$ cat src/rtl/spike_encoder.sv
// Rate-coded spike encoder: turns a vector of pixel intensities into per-channel spike trains.
// Build option SPIKE_ENCODER_DET_EN swaps the per-channel LFSRs for deterministic phase accumulators.
module spike_encoder #(
    parameter int unsigned NUM_CHANNELS  = 4,
    parameter int unsigned PIXEL_WIDTH   = 8,
    parameter int unsigned NUM_TIMESTEPS = 16,
    parameter logic [15:0] LFSR_SEED     = 16'hACE1
) (
    input  logic                                  clk,
    input  logic                                  rst,
    input  logic                                  load_valid,
    output logic                                  load_ready,
    input  logic [NUM_CHANNELS*PIXEL_WIDTH-1:0]   load_data,
    input  logic                                  start,
    input  logic                                  clear,
    output logic                                  busy,
    output logic                                  done,
    output logic                                  step_valid,
    output logic [$clog2(NUM_TIMESTEPS)-1:0]      timestep,
    output logic [NUM_CHANNELS-1:0]               spike_out
);

    localparam int unsigned TS_W = $clog2(NUM_TIMESTEPS);
    localparam int unsigned DW   = NUM_CHANNELS * PIXEL_WIDTH;
    localparam logic [TS_W-1:0] LAST_TS = TS_W'(NUM_TIMESTEPS - 1);

    typedef enum logic [1:0] {
        S_IDLE = 2'd0,
        S_RUN  = 2'd1,
        S_DONE = 2'd2
    } state_t;

    state_t                  state, state_nxt;
    logic [DW-1:0]           intensity, intensity_eff;
    logic [TS_W-1:0]         ts_nxt;
    logic [NUM_CHANNELS-1:0] spike_nxt, spike_raw;
    logic                    step_valid_nxt, busy_nxt, done_nxt, load_ready_nxt;
    logic                    load_fire, start_fire, step_fire;

    // A load coinciding with start is forwarded so the run sees the new intensities.
    assign load_fire     = load_valid && load_ready;
    assign intensity_eff = load_fire ? load_data : intensity;
    assign start_fire    = (state == S_IDLE) && start && !clear;
    assign step_fire     = (state == S_RUN) && !clear && (timestep != LAST_TS);

    // Per-channel random/phase source and spike decision for the step being issued.
    for (genvar c = 0; c < NUM_CHANNELS; c++) begin : g_ch
        logic [PIXEL_WIDTH-1:0] inten;
        assign inten = intensity_eff[c*PIXEL_WIDTH +: PIXEL_WIDTH];
`ifdef SPIKE_ENCODER_DET_EN
        logic [PIXEL_WIDTH-1:0] acc, acc_base;
        logic [PIXEL_WIDTH:0]   sum;
        assign acc_base     = start_fire ? '0 : acc;
        assign sum          = {1'b0, acc_base} + {1'b0, inten};
        assign spike_raw[c] = sum[PIXEL_WIDTH];

        always_ff @(posedge clk or posedge rst) begin
            if (rst) begin
                acc <= '0;
            end else if (start_fire || step_fire) begin
                acc <= sum[PIXEL_WIDTH-1:0];
            end
        end
`else
        localparam logic [15:0] LFSR_MASK = 16'hB400;
        localparam logic [15:0] SEED_RAW  = LFSR_SEED ^ 16'(c * 16'h1111);
        localparam logic [15:0] SEED      = (SEED_RAW == 16'h0000) ? 16'h0001 : SEED_RAW;
        logic [15:0] lfsr, cur;
        // Reseed on start so identical data always yields an identical train.
        assign cur          = start_fire ? SEED : lfsr;
        assign spike_raw[c] = cur[PIXEL_WIDTH-1:0] < inten;

        always_ff @(posedge clk or posedge rst) begin
            if (rst) begin
                lfsr <= SEED;
            end else if (start_fire || step_fire) begin
                lfsr <= {1'b0, cur[15:1]} ^ (cur[0] ? LFSR_MASK : 16'h0000);
            end
        end
`endif
    end

    // Next-state and registered-output values.
    always_comb begin
        state_nxt      = state;
        ts_nxt         = '0;
        spike_nxt      = '0;
        step_valid_nxt = 1'b0;
        done_nxt       = 1'b0;
        if (clear) begin
            state_nxt = S_IDLE;
        end else begin
            case (state)
                S_IDLE: begin
                    if (start) begin
                        state_nxt      = S_RUN;
                        spike_nxt      = spike_raw;
                        step_valid_nxt = 1'b1;
                    end
                end
                S_RUN: begin
                    if (timestep == LAST_TS) begin
                        state_nxt = S_DONE;
                        done_nxt  = 1'b1;
                    end else begin
                        ts_nxt         = timestep + TS_W'(1);
                        spike_nxt      = spike_raw;
                        step_valid_nxt = 1'b1;
                    end
                end
                S_DONE: begin
                    state_nxt = S_IDLE;
                end
                default: begin
                    state_nxt = S_IDLE;
                end
            endcase
        end
        load_ready_nxt = (state_nxt == S_IDLE);
        busy_nxt       = (state_nxt == S_RUN);
    end

    always_ff @(posedge clk or posedge rst) begin
        if (rst) begin
            state      <= S_IDLE;
            intensity  <= '0;
            timestep   <= '0;
            spike_out  <= '0;
            step_valid <= 1'b0;
            busy       <= 1'b0;
            done       <= 1'b0;
            load_ready <= 1'b1;
        end else begin
            state      <= state_nxt;
            intensity  <= intensity_eff;
            timestep   <= ts_nxt;
            spike_out  <= spike_nxt;
            step_valid <= step_valid_nxt;
            busy       <= busy_nxt;
            done       <= done_nxt;
            load_ready <= load_ready_nxt;
        end
    end

endmodule

$ cat config.mk
export PLATFORM = asap7
export DESIGN_NAME = spike_encoder
export DESIGN_NICKNAME = d
export VERILOG_FILES = /design/src/rtl/spike_encoder.sv
export SDC_FILE = /design/constraint.sdc
export NUM_CORES = 1
export LEC_CHECK = 0
export BUFFER_PORTS_ARGS = -buffer_cell BUFx2_ASAP7_75t_R
export CAP_MARGIN = 20
export CORE_ASPECT_RATIO = 0.8
export CORE_MARGIN = 3
export CORE_UTILIZATION = 45
export CORNER = BC
export DETAILED_ROUTE_END_ITERATION = 7
export PLACE_DENSITY = 0.69
export REMOVE_ABC_BUFFERS = 1
export SLEW_MARGIN = 20
export SYNTH_ARGS = -nofsm -noshare
export SYNTH_HDL_FRONTEND = slang
export SYNTH_SLANG_ARGS = --single-unit
$ cat constraint.sdc
# times in ps, capacitances in fF
create_clock -name clk -period 430 [get_ports clk]
set_input_delay 0 -clock clk [delete_from_list [all_inputs] [get_ports clk]]
set_output_delay 0 -clock clk [all_outputs]
set_load 2 [all_outputs]
==> metrics.md <==
| Metric | Value |
|---|---|
| Via count of the first global-routing pass | `5767` |
| TritonCTS clock tree | `built` |
| Number of top-level pins | `49` |
| Most common flop cell mapped by yosys | `DFFASRHQNx1_ASAP7_75t_R` |
| Final period util | `69.1%` |
| Maximum clock insertion buffer count | `2` |
| Hold_ws | `-9.32 ps` |
| Unrepaired setup endpoints after global routing | `no` |
| Total power per unit cell area | `10700 mW/mm^2` |
| Clock buffer count from CTS | `9` |
| CTS Sinks | `107` |
| Final-report setup violation count | `0` |
| Hold/Removal Path Class | `in2async` |
| Aggregate global routing overflow | `0` |
| Number of hold violations in the final report | `2` |
| Clock root buffer | `BUFx4_ASAP7_75t_R` |
| Ys async rst share | `100%` |
| Routability-driven placement congestion ratio | `0.545` |
| HPWL after detailed placement | `1140 microns` |
| Placement-stage worst setup slack | `153 ps` |
| Violated checks | `hold timing` |
| Area share of the largest cell type after synthesis | `46.7%` |
| Worst slew pin tran | `218 ps` |
| Register clock-pin slew on the reported worst setup and hold paths | `23 ps` |
| Setup Total Neg Slack | `0 ps` |
| Kind of end point of the critical path | `flop` |
| Min Clock Period, post-route | `297 ps` |
| Initial cell density of the core | `46.1%` |
| Final Routed Wirelength | `1760 microns` |
| Total standard cell area after synthesis | `86.8 sq um` |
| Via count | `6262` |
| Max-slew headroom | `31.8%` |
| Type of the worst setup path | `reg2reg` |
| Worst setup SP type | `flop` |
| Number of search-and-repair iterations in the first detailed-routing pass | `4` |
| Maximum number of pins on one net before global-route repair | `61` |
| Vertical extent of the die | `18.4 microns` |
| M4 Wirelength | `119 microns` |
| Distinct cell type count of the synthesized netlist | `41` |
| Worst IR drop on VDD | `3.89 mV` |
| Hold buffer count at cts | `84` |
| Largest area contributor in the netlist | `DFFASRHQNx1_ASAP7_75t_R` |
| Final routed wire length divided by cell count | `1.98 microns` |
| Area Growth Syn to Fin | `17.0%` |
| Post-CTS Setup Inserts | `0` |
| Layout net count | `832` |
| Overall power of the completed layout | `0.00109 W` |
| Resize count post-CTS | `0` |
| Vias per inst | `7.05` |
| Biggest area contributors in the synthesized netlist | `DFFASRHQNx1_ASAP7_75t_R, AND3x1_ASAP7_75t_R, AO21x1_ASAP7_75t_R` |
| Placement row count | `45` |
| Max-capacitance violation count | `0` |
| CTS HTree Levels | `3` |
| Peak per-stage delay on the critical path | `71 ps` |
| M2 layer wirelength in the final routing | `682 microns` |
| Detailed router's first-iteration violation count | `229` |
| Setup skew after layout | `4.44 ps` |
| Dominant delay contributor by cell family on the critical path | `simple AND/OR/NAND/NOR gates` |
| Cells along the critical path | `INVx2 > AND3x1 > AND2x2 > OA211x2` |
| Critical Path Slowest Stage Cell | `AND2x2_ASAP7_75t_R` |
| Max-slew violation total from the final report | `0` |
| Cell area reported after detailed placement | `93.7 sq um` |
| Antenna fix cells | `0` |
| Die Area | `396 sq um` |
| Result of the run | `finished with violations` |
| Global-route wire length before repair | `2860 microns` |
| Remaining DRCs | `0` |
| Arr. time, crit path | `334 ps` |
| Count of input and output buffers | `48` |
| Mean post-synth cell area | `0.146 sq um` |
| Total Routing Usage GR | `5.38%` |
| Ranking of synthesized cells by instance count | `DFFASRHQNx1_ASAP7_75t_R, AND3x1_ASAP7_75t_R, AO21x1_ASAP7_75t_R, INVx1_ASAP7_75t_R, BUFx2_ASAP7_75t_R` |
| Maximum clock frequency | `3.37 GHz` |
| Share of synthesized area occupied by flip-flops and latches | `46.7%` |
| Count of buffering cells on the critical path with inverters included | `1` |
| Final standard cell area without fillers | `102 sq um` |
| Antenna violation net count after detailed routing | `0` |
| Most repeated cell in the gate-level netlist after synthesis | `DFFASRHQNx1_ASAP7_75t_R` |
| WL M3 | `893 microns` |
| Gate Count Post-Synth | `596` |
| Standby leakage power | `50.8 nW` |
| Register bit count reported by yosys | `107` |
| Required time of the critical path | `467 ps` |
| Latest clock arrival within the worst-skew pair | `51 ps` |
| Crit-path max FO | `45` |
| Final worst setup slack | `133 ps` |
| Warning count from the yosys run | `1` |
| Core Area | `188 sq um` |
| Share of post-route cells with drive strength above 1 | `32.1%` |
| Horizontal die dimension | `21.5 microns` |
-- stage by stage --
stage / std cells / utilization, %
6_report: 888 / 53.9
5_1_grt: 888 / 53.9
4_1_cts: 888 / 53.9
3_5_place_dp: 790 / 49.8
3_3_place_gp: 790 / 49.8
2_1_floorplan: 647 / -
-- state kept, by name, indices dropped and copies added (netlist names) --
name	flops
load_ready	1
timestep	4
spike_out	4
state	1
intensity	32
done	1
g_ch.lfsr	64
-- final timing paths --
path	from	to	slack, ps	depth (start not counted)
worst min-delay path	rst	g_ch[1].lfsr[14]$_DFFE_PP0P_	-9	4
worst max register to register	state[0]$_DFF_PP0_	g_ch[2].lfsr[4]$_DFFE_PP0P_	133	4
max in group asynchronous	rst	g_ch[1].lfsr[4]$_DFFE_PP1P_	301	5
min in group clk	load_data[30]	intensity[30]$_DFF_PP0_	4	6
worst min register to register	g_ch[0].lfsr[8]$_DFFE_PP0P_	g_ch[0].lfsr[7]$_DFFE_PP1P_	35	1
worst max-delay path	state[0]$_DFF_PP0_	g_ch[2].lfsr[4]$_DFFE_PP0P_	133	4
-- kinds of logic after synthesis --
logic type | Yosys count | synth area share (%)
compound gates | 168 | 22.3
buf+inv | 116 | 8.42
flops | 107 | 46.7
simple gates | 187 | 19.3
other cells | 1 | 0.0504
xor+xnor | 17 | 3.14
-- where the power goes --
group	internal, W	switching [W]	total [W]
combinational	0.000210	0.000184	0.000394
clock	0.0000934	0.000118	0.000212
sequential	0.000420	0.0000655	0.000485
total	0.000723	0.000368	0.00109
-- cell type report --
type	count	area, sq um
clock buffers	13	1.62
clock inverters	1	0.0875
fillers	950	86.8
inverters	61	2.81
multi-input cells	372	38.9
flip-flops and latches	107	40.6
well taps	90	2.62
tie cells	107	4.68
repair buffers	137	10.2
-- layer usage --
metal  track usage, %  up-vias  part of all wire (%)
M1                  -     2335                     -
M2               12.4     3548                    39
M3               10.8      338                    51
M4               1.31       41                   6.8
M5               1.62        0                   3.8
M6                  0        0                     0
M7                  0        -                     0
-- cell usage in the layout (no fill, tap or decap), types with 15 or more instances in the layout --
master | netlist | layout
AND2x2_ASAP7_75t_R | 15 | 15
AND3x1_ASAP7_75t_R | 73 | 73
AO21x1_ASAP7_75t_R | 56 | 56
AOI21x1_ASAP7_75t_R | 30 | 30
BUFx2_ASAP7_75t_R | 42 | 132
DFFASRHQNx1_ASAP7_75t_R | 107 | 107
INVx1_ASAP7_75t_R | 56 | 55
NAND2x1_ASAP7_75t_R | 35 | 34
OA211x2_ASAP7_75t_R | 26 | 26
OAI21x1_ASAP7_75t_R | 20 | 20
OR3x1_ASAP7_75t_R | 32 | 32
TIEHIx1_ASAP7_75t_R | 1 | 107
XNOR2x2_ASAP7_75t_R | 16 | 16
-- worst reg2reg max path, stage delays in order (launching register included) --
cell and delay, ps:
DFFASRHQNx1_ASAP7_75t_R 48, INVx2_ASAP7_75t_R 12, AND3x1_ASAP7_75t_R 69, AND2x2_ASAP7_75t_R 78
OA211x2_ASAP7_75t_R 76
No activity file was read; power rests on OpenSTA's default activity.
